===== config.mk =====
export PLATFORM = asap7
export DESIGN_NAME = seg_scan_controller_flat
export DESIGN_NICKNAME = d
export VERILOG_FILES = /design/src/rtl/seg_scan_controller_pkg.sv /design/src/rtl/seg_scan_controller_if.sv /design/src/rtl/seg_scan_controller_hex_to_seg.sv /design/src/rtl/seg_scan_controller.sv /design/src/flat_wrapper.sv
export SDC_FILE = /design/constraint.sdc
export NUM_CORES = 1
export LEC_CHECK = 0
export BUFFER_PORTS_ARGS = -buffer_cell BUFx2_ASAP7_75t_R
export CAP_MARGIN = 40
export CORE_MARGIN = 0.5
export CORE_UTILIZATION = 50
export CORNER = TC
export DETAILED_ROUTE_END_ITERATION = 8
export PLACE_DENSITY = 0.72
export SLEW_MARGIN = 0
export SYNTH_ARGS = -nofsm -noshare
export SYNTH_HDL_FRONTEND = slang
export SYNTH_SLANG_ARGS = --single-unit

===== constraint.sdc =====
# times in ps, capacitances in fF
create_clock -name clk -period 930 [get_ports clk]
set_clock_uncertainty 5 [all_clocks]
set_input_delay 186 -clock clk [delete_from_list [all_inputs] [get_ports clk]]
set_output_delay 186 -clock clk [all_outputs]
set_load 5 [all_outputs]

===== src/rtl/seg_scan_controller_pkg.sv =====
// Shared definitions for the 7-segment scan controller: state codes, blank patterns and
// the active-low hex segment table ({g,f,e,d,c,b,a}).
package seg_scan_controller_pkg;

    typedef logic [1:0] state_t;

    localparam state_t StIdle  = 2'd0;
    localparam state_t StFetch = 2'd1;
    localparam state_t StBlank = 2'd2;
    localparam state_t StShow  = 2'd3;

    localparam logic [3:0] EnableOff = 4'hF;
    localparam logic [6:0] SegOff    = 7'h7F;

    function automatic logic [6:0] hex_seg(input logic [3:0] nibble);
        logic [6:0] seg;
        case (nibble)
            4'h0:    seg = 7'h40;
            4'h1:    seg = 7'h79;
            4'h2:    seg = 7'h24;
            4'h3:    seg = 7'h30;
            4'h4:    seg = 7'h19;
            4'h5:    seg = 7'h12;
            4'h6:    seg = 7'h02;
            4'h7:    seg = 7'h78;
            4'h8:    seg = 7'h00;
            4'h9:    seg = 7'h10;
            4'hA:    seg = 7'h08;
            4'hB:    seg = 7'h03;
            4'hC:    seg = 7'h46;
            4'hD:    seg = 7'h21;
            4'hE:    seg = 7'h06;
            default: seg = 7'h0E;
        endcase
        return seg;
    endfunction

    // One-hot-low anode pattern; digit 0 is the rightmost digit.
    function automatic logic [3:0] digit_enable(input logic [1:0] digit);
        return ~(4'b0001 << digit);
    endfunction

endpackage


===== src/rtl/seg_scan_controller_if.sv =====
// Processor debug read port as seen by the display scan controller.
interface seg_scan_controller_if;

    logic        rd_req;
    logic [2:0]  rd_addr;
    logic        rd_ack;
    logic [15:0] rd_data;

    modport master (
        output rd_req,
        output rd_addr,
        input  rd_ack,
        input  rd_data
    );

    modport slave (
        input  rd_req,
        input  rd_addr,
        output rd_ack,
        output rd_data
    );

endinterface


===== src/rtl/seg_scan_controller_hex_to_seg.sv =====
// Combinational 4-bit to active-low 7-segment decoder, shared by the display blocks.
module seg_scan_controller_hex_to_seg
    import seg_scan_controller_pkg::*;
(
    input  logic [3:0] nibble,
    output logic [6:0] seg
);

    always_comb begin
        seg = hex_seg(nibble);
    end

endmodule


===== src/rtl/seg_scan_controller.sv =====
// Fetches a 16-bit word over the debug read port and scans its nibbles onto a 4-digit display.
// Define SEG_ZERO_BLANK_EN to suppress leading-zero digits (digit 0 always lit).
module seg_scan_controller
    import seg_scan_controller_pkg::*;
#(
    parameter int unsigned DWELL_CYC   = 50000,
    parameter int unsigned BLANK_CYC   = 500,
    parameter int unsigned TIMEOUT_CYC = 16,
    parameter int unsigned CNT_W       = 16
) (
    input  logic                         clk,
    input  logic                         reset,
    input  logic [2:0]                   sw,
    seg_scan_controller_if.master        rd,
    output logic [3:0]                   ENABLE,
    output logic [6:0]                   LEDOUT,
    output logic                         stale
);

    localparam logic [CNT_W-1:0] DwellLast   = CNT_W'(DWELL_CYC - 1);
    localparam logic [CNT_W-1:0] BlankLast   = CNT_W'(BLANK_CYC - 1);
    localparam logic [CNT_W-1:0] TimeoutLast = CNT_W'(TIMEOUT_CYC - 1);

    state_t            state_q, state_d;
    logic [CNT_W-1:0]  cnt_q, cnt_d;
    logic [1:0]        digit_q, digit_d;
    logic [15:0]       word_q, word_d;
    logic              stale_q, stale_d;
    logic              req_q, req_d;
    logic [2:0]        addr_q, addr_d;
    logic [3:0]        enable_q, enable_d;
    logic [6:0]        led_q, led_d;
    logic [3:0]        nibble;
    logic [6:0]        seg;
    logic              lit;

    always_comb begin
        state_d = state_q;
        cnt_d   = cnt_q + CNT_W'(1);
        digit_d = digit_q;
        word_d  = word_q;
        stale_d = stale_q;
        req_d   = req_q;
        addr_d  = addr_q;
        case (state_q)
            StIdle: begin
                state_d = StFetch;
                req_d   = 1'b1;
                addr_d  = sw;
                cnt_d   = '0;
            end
            StFetch: begin
                if (req_q && rd.rd_ack) begin
                    word_d  = rd.rd_data;
                    stale_d = 1'b0;
                    req_d   = 1'b0;
                    digit_d = 2'd0;
                    state_d = StBlank;
                    cnt_d   = '0;
                end else if (cnt_q == TimeoutLast) begin
                    // Abandon the fetch but keep showing the previous word.
                    req_d   = 1'b0;
                    stale_d = 1'b1;
                    digit_d = 2'd0;
                    state_d = StBlank;
                    cnt_d   = '0;
                end
            end
            StBlank: begin
                if (cnt_q == BlankLast) begin
                    state_d = StShow;
                    cnt_d   = '0;
                end
            end
            default: begin
                if (cnt_q == DwellLast) begin
                    cnt_d = '0;
                    if (digit_q == 2'd3) begin
                        state_d = StFetch;
                        req_d   = 1'b1;
                        addr_d  = sw;
                    end else begin
                        digit_d = digit_q + 2'd1;
                        state_d = StBlank;
                    end
                end
            end
        endcase
    end

    assign nibble = word_q[{digit_d, 2'b00} +: 4];

    seg_scan_controller_hex_to_seg u_hex_to_seg (
        .nibble (nibble),
        .seg    (seg)
    );

`ifdef SEG_ZERO_BLANK_EN
    logic [3:0] higher_nz;
    always_comb begin
        higher_nz = {|word_q[15:12], |word_q[15:8], |word_q[15:4], 1'b1};
        lit       = higher_nz[digit_d];
    end
`else
    assign lit = 1'b1;
`endif

    // Outputs are computed from next-state so anodes and segments switch on the same edge.
    always_comb begin
        enable_d = EnableOff;
        led_d    = SegOff;
        if (state_d == StShow && lit) begin
            enable_d = digit_enable(digit_d);
            led_d    = seg;
        end
    end

    always_ff @(posedge clk or posedge reset) begin
        if (reset) begin
            state_q  <= StIdle;
            cnt_q    <= '0;
            digit_q  <= 2'd0;
            word_q   <= 16'h0000;
            stale_q  <= 1'b0;
            req_q    <= 1'b0;
            addr_q   <= 3'd0;
            enable_q <= EnableOff;
            led_q    <= SegOff;
        end else begin
            state_q  <= state_d;
            cnt_q    <= cnt_d;
            digit_q  <= digit_d;
            word_q   <= word_d;
            stale_q  <= stale_d;
            req_q    <= req_d;
            addr_q   <= addr_d;
            enable_q <= enable_d;
            led_q    <= led_d;
        end
    end

    assign rd.rd_req  = req_q;
    assign rd.rd_addr = addr_q;
    assign ENABLE     = enable_q;
    assign LEDOUT     = led_q;
    assign stale      = stale_q;

    assert property (@(posedge clk) disable iff (reset) $countones(~ENABLE) <= 1);
    assert property (@(posedge clk) disable iff (reset) (ENABLE != EnableOff) |-> (state_q == StShow));

endmodule


===== src/flat_wrapper.sv =====
// flat-port wrapper written by rule: the top's interface ports become plain ports
module seg_scan_controller_flat import seg_scan_controller_pkg::*;
#(
    parameter int unsigned DWELL_CYC   = 50000,
    parameter int unsigned BLANK_CYC   = 500,
    parameter int unsigned TIMEOUT_CYC = 16,
    parameter int unsigned CNT_W       = 16
)
  (clk, reset, sw, ENABLE, LEDOUT, stale, rd_rd_req, rd_rd_addr, rd_rd_ack, rd_rd_data);
  seg_scan_controller_if rd_i ();
  input  logic clk;
  input  logic reset;
  input  logic [2:0] sw;
  output logic [3:0] ENABLE;
  output logic [6:0] LEDOUT;
  output logic stale;
  output wire logic [$bits(rd_i.rd_req)-1:0] rd_rd_req;
  output wire logic [$bits(rd_i.rd_addr)-1:0] rd_rd_addr;
  input wire logic [$bits(rd_i.rd_ack)-1:0] rd_rd_ack;
  input wire logic [$bits(rd_i.rd_data)-1:0] rd_rd_data;
  assign rd_rd_req = rd_i.rd_req;
  assign rd_rd_addr = rd_i.rd_addr;
  assign rd_i.rd_ack = rd_rd_ack;
  assign rd_i.rd_data = rd_rd_data;
  seg_scan_controller #(.DWELL_CYC(DWELL_CYC), .BLANK_CYC(BLANK_CYC), .TIMEOUT_CYC(TIMEOUT_CYC), .CNT_W(CNT_W)) u_core (.clk(clk), .reset(reset), .sw(sw), .rd(rd_i), .ENABLE(ENABLE), .LEDOUT(LEDOUT), .stale(stale));
endmodule

=== Word-level counts from Yosys, hierarchy flattened ===
Memories as Yosys holds them, arrays and structs flattened.
Index checks and enable logic that the tools add are counted.

* Add/subtract/negate cells: 2
* Equality and inequality tests: 8
* Shifts and indexed selects: 2
* Muxes and demuxes: 28
* Bitwise operators: 3
* Reductions and logical operators: 13

{| class="wikitable"
|+ Operators with widths
! cell !! count
|-
| $mux 16 || 4
|-
| $pmux 16 s3 || 1
|-
| $mux 2 || 9
|-
| $add 16x1->16 const B || 1
|-
| $eq 16x16->1 const B || 1
|-
| $eq 16x4->1 const B || 1
|-
| $eq 16x9->1 const B || 1
|-
| $shiftx 16x5->4 || 1
|-
| $mux 7 || 1
|-
| $eq 2x2->1 const B || 3
|-
| $mux 1 || 6
|-
| $mux 3 || 2
|-
| $pmux 2 s3 || 1
|-
| $pmux 3 s2 || 1
|-
| $reduce_bool 2->1 || 3
|-
| $reduce_bool 3->1 || 2
|-
| $mux 4 || 1
|-
| $not 4->4 || 1
|-
| $pmux 2 s2 || 1
|-
| $reduce_and 2->1 || 2
|-
| $reduce_and 4->1 || 1
|-
| $reduce_or 2->1 || 2
|-
| $shl 1x2->4 const A || 1
|-
| $ne 3x1->1 const B || 1
|-
| 7 further kinds || 8
|}

* Flip-flop bits (word level): 52
* Bits in read-only memories: 112
* Output and inout port bits: 16
* Logic and storage cells: 66
* Memories: 1

{| class="wikitable"
|+ Memories
! name !! depth !! bits a word !! read ports !! clocked after Yosys merged registers in !! wr ports !! RTL line !! text
|-
| (name not given) || 16 || 7 || 1 || 0 || 0 || seg_scan_controller_pkg.sv:17 || <nowiki>case (nibble)</nowiki>
|}

=== Depth between registers and ports, before layout ===
Gate-level depths: netlist (run 1).

* Depth in word-level cells: 7
* Mapped depth: 12
* Depth with buffers taken out: 9

=== Modules after synthesis ===
From an unflattened synthesis (run 1), not the netlist that was laid out.

* Cells, all modules: 294
* Area, all modules: 42.107 sq um

{| class="wikitable"
|+ By module, submodules not included
! module !! times used !! cells each !! area each (sq um) !! seq. area each (sq um)
|-
| seg_scan_controller || 1 || 258 || 38.637 || 19.712
|-
| seg_scan_controller_hex_to_seg || 1 || 36 || 3.470 || 0.000
|}

=== Least setup slack after synthesis (run 1) ===
Ideal clock, no wire load.

* Path type: in2reg
* Start point: input rd_rd_ack
* End point: register u_core.led_q[0], in the netlist u_core.LEDOUT[0]
* Setup time: 8.7 ps
* Arrival time: 471.8 ps
* Data required time: 916.3 ps
* Path slack: 444.5 ps
* Stages: 10
* Buffers on the path: 2
* Cells stage by stage: AND4x1 -> AO21x1 -> BUFx2 -> OR3x2 -> OA22x2 -> AND3x1 -> BUFx3 -> XNOR2x2 -> AO21x1 -> AO221x1

* Word-level cells in the longest chain between the ends: 6
* Elaborated cells on any way between the ends: 9
* Classes of those cells: eq/ne: 1; shift: 1; mux: 5; reduce/logical: 1; memory: 1

{| class="wikitable"
|+ Ends and longest elaborated chain
! what !! RTL line !! text
|-
| from (decl) || flat_wrapper.sv:19 || <nowiki>input wire logic [$bits(rd_i.rd_ack)-1:0] rd_rd_ack;</nowiki>
|-
| $logic_and 1x1->1 (*) || seg_scan_controller.sv:53 || <nowiki>if (req_q && rd.rd_ack) begin</nowiki>
|-
| $mux 2 || seg_scan_controller.sv:53 ||
|-
| $pmux 2 s2 || seg_scan_controller.sv:45 || <nowiki>case (state_q)</nowiki>
|-
| $shiftx 16x5->4 || seg_scan_controller.sv:91 || <nowiki>assign nibble = word_q[{digit_d, 2'b00} +: 4];</nowiki>
|-
| $mem_v2 16x7 || - ||
|-
| $mux 7 (*) || seg_scan_controller.sv:112 || <nowiki>if (state_d == StShow && lit) begin</nowiki>
|-
| via u_core.led_d[0] || seg_scan_controller.sv:32 || <nowiki>logic [6:0] led_q, led_d;</nowiki>
|-
| to (signal assigned) || seg_scan_controller.sv:128 || <nowiki>led_q <= SegOff;</nowiki>
|-
| to (signal assigned) || seg_scan_controller.sv:138 || <nowiki>led_q <= led_d;</nowiki>
|-
| to (decl) || seg_scan_controller.sv:32 ||
|}

Mark *: on every way through the listed nets, which the timed path passes. The rest lies on a longest branch.
A chain may end at the register's enable or synchronous reset.

=== Worst setup path in the final report (run 1) ===
Same ends and word-level chain as after synthesis.

==> flow_summary_export.csv, run 1 <==
group,metric,value,unit
sta,setup-tns-final,0,ps
synthesis,ys_seq_elements,52,
cts,path_clk_slew,40,ps
worst_setup_path,rr_worst_depth,9,
run_status,status,"complete, no violations",
synthesis,yosysMostFrequentCell,"DFFASRHQNx1",
synthesis,synthCells,295,
pwr,power.density,1776,nW/µm²
synthesis,yosysWarnings,1,
worst_setup_path,path_cells,"BUFx2, AND4x1, AO21x1, OR3x2, OA22x2, AND3x1, XNOR2x2, AO21x1, AO221x1",
detailed_routing,firstDrtPassIters,4,
synthesis,yosysSeqAreaShare,46.67,%
worst_setup_path,rr_startpoint,"u_core.cnt_q[0]",
cts,cts_hold_buf,0,
min_path,whs_endpoint,"u_core.rd.rd_req",
placement,dp.cells,437,
synthesis,yosysUniqueCellTypes,34,
worst_setup_path,crit_fanout,10,
cts,cts_resized,0,
finish,n_antenna_cell,0,
sta,relSlewSlack,26.65,%
global_route,grt_use_total,8.767,%
die,die_w,10.19,µm
placement,dp_hpwl,524.1,µm
cts,cts_tree,"built",
min_path,hold_depth,1,
placement,place_ws,393.4,ps
sta,fin_hold_ws,58.71,ps
finish,nets,400,
worst_setup_path,crit_path_top_delay_cell,"AND4x1",
worst_setup_path,cp.arrival,525,ps
synthesis,async_flop_share,100.0,%
sta,period_needed,478.1,ps
detailed_routing,antenna_left,0,
cts,clk_path_buf_depth,2,
die,start_util,51.94,%
worst_setup_path,r2r_slack,462,ps
die,rows,33,
worst_setup_path,cp.depth,9,
global_route,grt_pass1_vias,2622,
detailed_routing,drt_iter0_drc,44,
finish,final_core_util,60.03,%
detailed_routing,drc_errors,0,
synthesis,synthTopCellsByArea,"DFFASRHQNx1, NAND2x1, OA21x2, AND3x1, INVx1",
worst_setup_path,timing.rr.end,"u_core.cnt_q[15]",
worst_setup_path,end_kind,"register",
flow_run,drv.max_cap_violation_count,0,
worst_setup_path,critical_path_class,"in -> reg",
detailed_routing,wl_per_cell,1.586,µm
placement,port_buffers,37,
die,core_area,81.31,µm²
cts,postCtsSetupBuffers,0,
die,die_h,10.19,µm
cts,cts_num_sinks,52,
die,ios,38,
worst_setup_path,cp_slowest_stage_delay,56,ps
finish,layout-drive-gt1-share,29.37,%
synthesis,ys.flop_type,"DFFASRHQNx1",
placement,gp_congestion,0.5466,
sta,grt_setup_unrepaired,"no",
global_route,grt_max_degree,53,
worst_setup_path,crit_path_start_kind,"primary input",
sta,drv_slew,0,
detailed_routing,vias_per_cell,6.669,
synthesis,netlist_area,42.24,µm²
cts,htreeDepth,2,
cts,clock_latency,58,ps
detailed_routing,num_vias,2961,
global_route,grt_overflow,0,
cts,clock-root-buffer,"BUFx2",
sta,period_share,51.41,%
sta,finalHoldViolations,0,
sta,fmax,2.092,GHz
worst_setup_path,cp_num_buf_inv,1,
synthesis,synth_top_area_share,46.67,%
global_route,grt_first_pass_wirelength,1167,µm
synthesis,avgSynthCellArea,0.1432,µm²
synthesis,synthTopCellsByCount,"DFFASRHQNx1, INVx1, NAND2x1, OA21x2, AND3x1",
sta,tightestPinTransition,234.7,ps
die,die_area,103.9,µm²
worst_setup_path,required,977,ps
worst_setup_path,crit_top_cell,"AO21x1",
synthesis,yosysTopAreaCell,"DFFASRHQNx1",
cts,cts_inserted_buffers,5,
worst_setup_path,cp_top_family,"simple AND/OR/NAND/NOR gates",
detailed_routing,totalWireLength,704,µm
sta,setup_ws,451.9,ps
min_path,hold_class,"reg -> reg",
pwr,vdd_drop_max,0.0005980,V
finish,final_cells,444,
min_path,hp-start,"u_core.rd.rd_req",
sta,setup_viol,0,
pwr,power_leakage,37.44,nW
finish,area_delta_synth_final,15.57,%
[final cells by class]
type | count | area, µm²
clock buffer | 7 | 0.6415
timing repair buffer | 37 | 2.697
inverter | 35 | 1.545
tap | 66 | 1.925
sequential | 52 | 19.71
multi-input combinational | 195 | 20.02
fill | 482 | 32.50
tie | 52 | 2.274
[worst register-to-register path: cells and delay by family (launching register included)]
kind	cells	stage delay, ps
and+or+nand+nor	8	320
DFF	1	94
xor gates and xnor gates	1	34
[through the flow]
step | cell area, µm² | power (W)
final | 48.81 | 0.00008668
after global routing | 48.81 | 0.00008947
after CTS | 48.81 | 0.00008688
after detailed placement | 48.17 | 0.00005807
after global placement | 48.17 | 0.00005800
after floorplan | 44.47 | 0.00005560
[where the power goes]
| group | switching (W) | internal (W) | total [W] |
|---|---|---|---|
| logic | 0.00000560 | 0.00000391 | 0.00000954 |
| clock network | 0.0000193 | 0.0000111 | 0.0000303 |
| registers | 0.000000891 | 0.0000459 | 0.0000468 |
| total | 0.0000258 | 0.0000609 | 0.0000867 |
[cell usage in the layout (no fill, tap or decap), types with 6 or more instances in the layout]
master       instances
INVx1               34
OA21x2              26
BUFx2               43
NAND2x1             35
TIEHIx1             52
NOR2x1               9
DFFASRHQNx1         52
AND4x1               7
OR2x2               16
OR3x1               15
AND2x2              10
AND3x1              21
OR4x1                6
[registers in the layout, indices dropped and copies added (netlist names)]
signal	flops
u_core.stale	1
u_core.word_q	16
u_core.digit_q	2
u_core.cnt_q	16
u_core.LEDOUT	7
u_core.rd.rd_req	1
u_core.rd.rd_addr	3
u_core.state_q	2
u_core.ENABLE	4
[kinds of logic after synthesis]
kind of cell / after synthesis / share of synthesized area, %
compound gates: 58 / 16.43
xor+xnor: 4 / 1.519
fa+ha+maj: 1 / 0.3107
buf+inv: 47 / 5.834
simple gates: 132 / 29.13
flops: 52 / 46.67
other cells: 1 / 0.1036
[per-layer routing]
metal  routed length (µm)  GRT usage [%]  vias to the layer above  part of all wire [%]
M6                      0              0                        0                     0
M2                    296          23.13                     1639                    42
M5                      7          2.011                        0                  0.99
M4                     65          1.737                       15                   9.2
M7                      0              0                        -                     0
M1                      -              -                     1124                     -
M3                    335          16.35                      183                    48
[worst max-delay path by stage]
stage	from	end	slack, ps
final	rd_rd_ack	u_core.LEDOUT[0]	452
after floorplan	rd_rd_ack	u_core.LEDOUT[0]	445
after detailed placement	rd_rd_ack	u_core.LEDOUT[0]	393
after CTS	rd_rd_ack	u_core.LEDOUT[0]	454
after global routing	rd_rd_ack	u_core.LEDOUT[0]	446
after global placement	rd_rd_ack	u_core.LEDOUT[0]	401
(Power assumes the default switching activity.)
==> run 2: changes to the inputs <==
Settings changed: PLACE_DENSITY 0.72 to 0.74.
Clock period 930 ps to 390 ps, I/O delays scaled along.
==> flow_summary_export.csv, run 2 (same netlist as run 1, synthesis figures left out) <==
group,metric,value,unit
run_status,status,"complete, but fails checks",
run_status,failed_checks,"negative setup slack",
die,die_h,10.19,µm
worst_setup_path,cp_slowest_stage_delay,76,ps
worst_setup_path,cp.arrival,448,ps
finish,fill_cells,457,
worst_setup_path,crit_path_top_delay_cell,"DFFASRHQNx1",
die,start_util,51.94,%
detailed_routing,wl_per_cell,1.538,µm
global_route,grt_first_pass_wirelength,1293,µm
die,die_w,10.19,µm
finish,n_antenna_cell,0,
finish,final_core_util,66.38,%
finish,finalInstanceArea,53.98,µm²
sta,period_needed,396.4,ps
finish,nets,452,
pwr,swShare,30.86,%
sta,drv_slew,0,
sta,grt_setup_unrepaired,"yes",
sta,tightestPinTransition,130.4,ps
die,rows,33,
sta,setup_ws,-6.389,ps
detailed_routing,firstDrtPassIters,4,
worst_setup_path,cp_num_buf_inv,1,
detailed_routing,num_vias,3114,
cts,htreeDepth,2,
pwr,combPwrFrac,11.5,%
finish,ff_latch_area,19.71,µm²
pwr,vdd_drop_max,0.001431,V
finish,final_cell_mix,"DFFASRHQNx1, TIEHIx1, BUFx3",
finish,layout-drive-gt1-share,40.47,%
cts,cts_inserted_buffers,5,
worst_setup_path,cp_top_family,"simple AND/OR/NAND/NOR gates",
placement,place_area,51.80,µm²
placement,dp_hpwl,581.9,µm
worst_setup_path,end_kind,"register",
placement,dp.cells,475,
detailed_routing,drc_errors,0,
pwr,internal_power,0.0001450,W
cts,clock-root-buffer,"BUFx2",
detailed_routing,antenna_left,0,
worst_setup_path,path_cells,"OR2x2, OR5x1, OR3x2, AND4x1, AO32x1, OR3x1, BUFx6f, NOR2x2, XNOR2x2, AO221x1",
global_route,grt_use_total,9.784,%
pwr,clkPwrFrac,35.4,%
placement,gp_congestion,0.5538,
worst_setup_path,crit_fanout,5,
cts,path_clk_slew,48,ps
pwr,p_sw,0.00006476,W
pwr,power.density,3888,nW/µm²
worst_setup_path,required,442,ps
global_route,grt_max_degree,29,
min_path,hold_class,"in -> reg",
cts,cts_tree,"built",
finish,multi_input_area,20.41,µm²
finish,area_delta_synth_final,27.79,%
global_route,grt_pass1_vias,2898,
cts,clk_path_buf_depth,2,
worst_setup_path,crit_path_start_kind,"register",
global_route,grt_overflow,0,
die,ios,38,
die,die_area,103.9,µm²
detailed_routing,vias_per_cell,6.278,
detailed_routing,drt_iter0_drc,86,
cts,cts_num_sinks,52,
detailed_routing,totalWireLength,763,µm
placement,port_buffers,37,
sta,relSlewSlack,59.26,%
die,core_area,81.31,µm²
finish,final_cells,496,
pwr,pwr-share-seq,53.1,%
worst_setup_path,critical_path_class,"reg -> reg",
cts,clock_latency,59,ps
pwr,power_leakage,49.04,nW
cts,cts_hold_buf,0,
sta,finalHoldViolations,0,
sta,period_share,101.6,%
sta,fmax,2.523,GHz
sta,setup_viol,7,
flow_run,drv.max_cap_violation_count,0,
-- run 2: cell count changes in the layout (fill, tap and decap cells not counted), moves of 3 or more --
cell	change
AND3x1	-3
AND3x2	+3
BUFx3	+47
BUFx6f	+3
NOR2x1	-3
NOR2x2	+3
-- run 2: repair_timing --
| action | in CTS | in global routing |
|---|---|---|
| pin swaps | 15 | 11 |
| resized for setup | 6 | 2 |
| setup buffers | 6 | 7 |
| setup endpoints to repair | 9 | 8 |
| gates cloned | 1 | 0 |
-- run 2: path summary, 6_finish.rpt --
kind	startpoint	to	slack [ps]	depth (start not counted)
worst max-delay path	u_core.cnt_q[14]	u_core.LEDOUT[1]	-6	10
worst min-delay path	sw[2]	u_core.rd.rd_addr[2]	26	2
worst max register to register	u_core.cnt_q[14]	u_core.LEDOUT[1]	-6	10
worst min register to register	u_core.rd.rd_req	u_core.rd.rd_req	60	1
max in group asynchronous	reset	u_core.word_q[1]	241	3
min in group asynchronous	reset	u_core.rd.rd_req	28	2
-- run 2: metal layers --
metal,up-vias,wire length (µm),GRT usage (%)
M1,1227,-,-
M2,1709,301,23.24
M3,160,392,20.19
M4,18,56,2.221
M5,0,13,2.178
M6,0,0,0
M7,-,0,0
-- run 2: final cells by class --
type / instances / share of cell area [%]
Multi-Input combinational cell: 195 / 37.82
Sequential cell: 52 / 36.52
Timing Repair Buffer: 89 / 13.78
Tie cell: 52 / 4.214
Tap cell: 66 / 3.566
Inverter: 35 / 2.890
Clock buffer: 6 / 1.053
Clock inverter: 1 / 0.1621
-- run 2: metrics by stage --
stage | TNS, ps | setup WS, ps | total power, W | hold WS (ps)
2_1_floorplan | -70.64 | -32.33 | 0.0001331 | 57.26
3_3_place_gp | -34.84 | -7.473 | 0.0001388 | 60.31
3_5_place_dp | -58.23 | -13.56 | 0.0001391 | 61.20
4_1_cts | -35.51 | -7.095 | 0.0002108 | 26.02
5_1_grt | -92.45 | -14.60 | 0.0002174 | 21.65
6_report | -26.60 | -6.389 | 0.0002098 | 26.33
-- run 2: power by group through the flow --
stage | Sequential [W] | Combinational (W) | Clock (W)
after floorplan | 0.000115 | 0.0000177 | 0
after global placement | 0.000116 | 0.0000232 | 0
after detailed placement | 0.000116 | 0.0000235 | 0
after CTS | 0.000111 | 0.0000238 | 0.0000756
after global routing | 0.000112 | 0.0000259 | 0.0000799
final | 0.000111 | 0.0000242 | 0.0000742
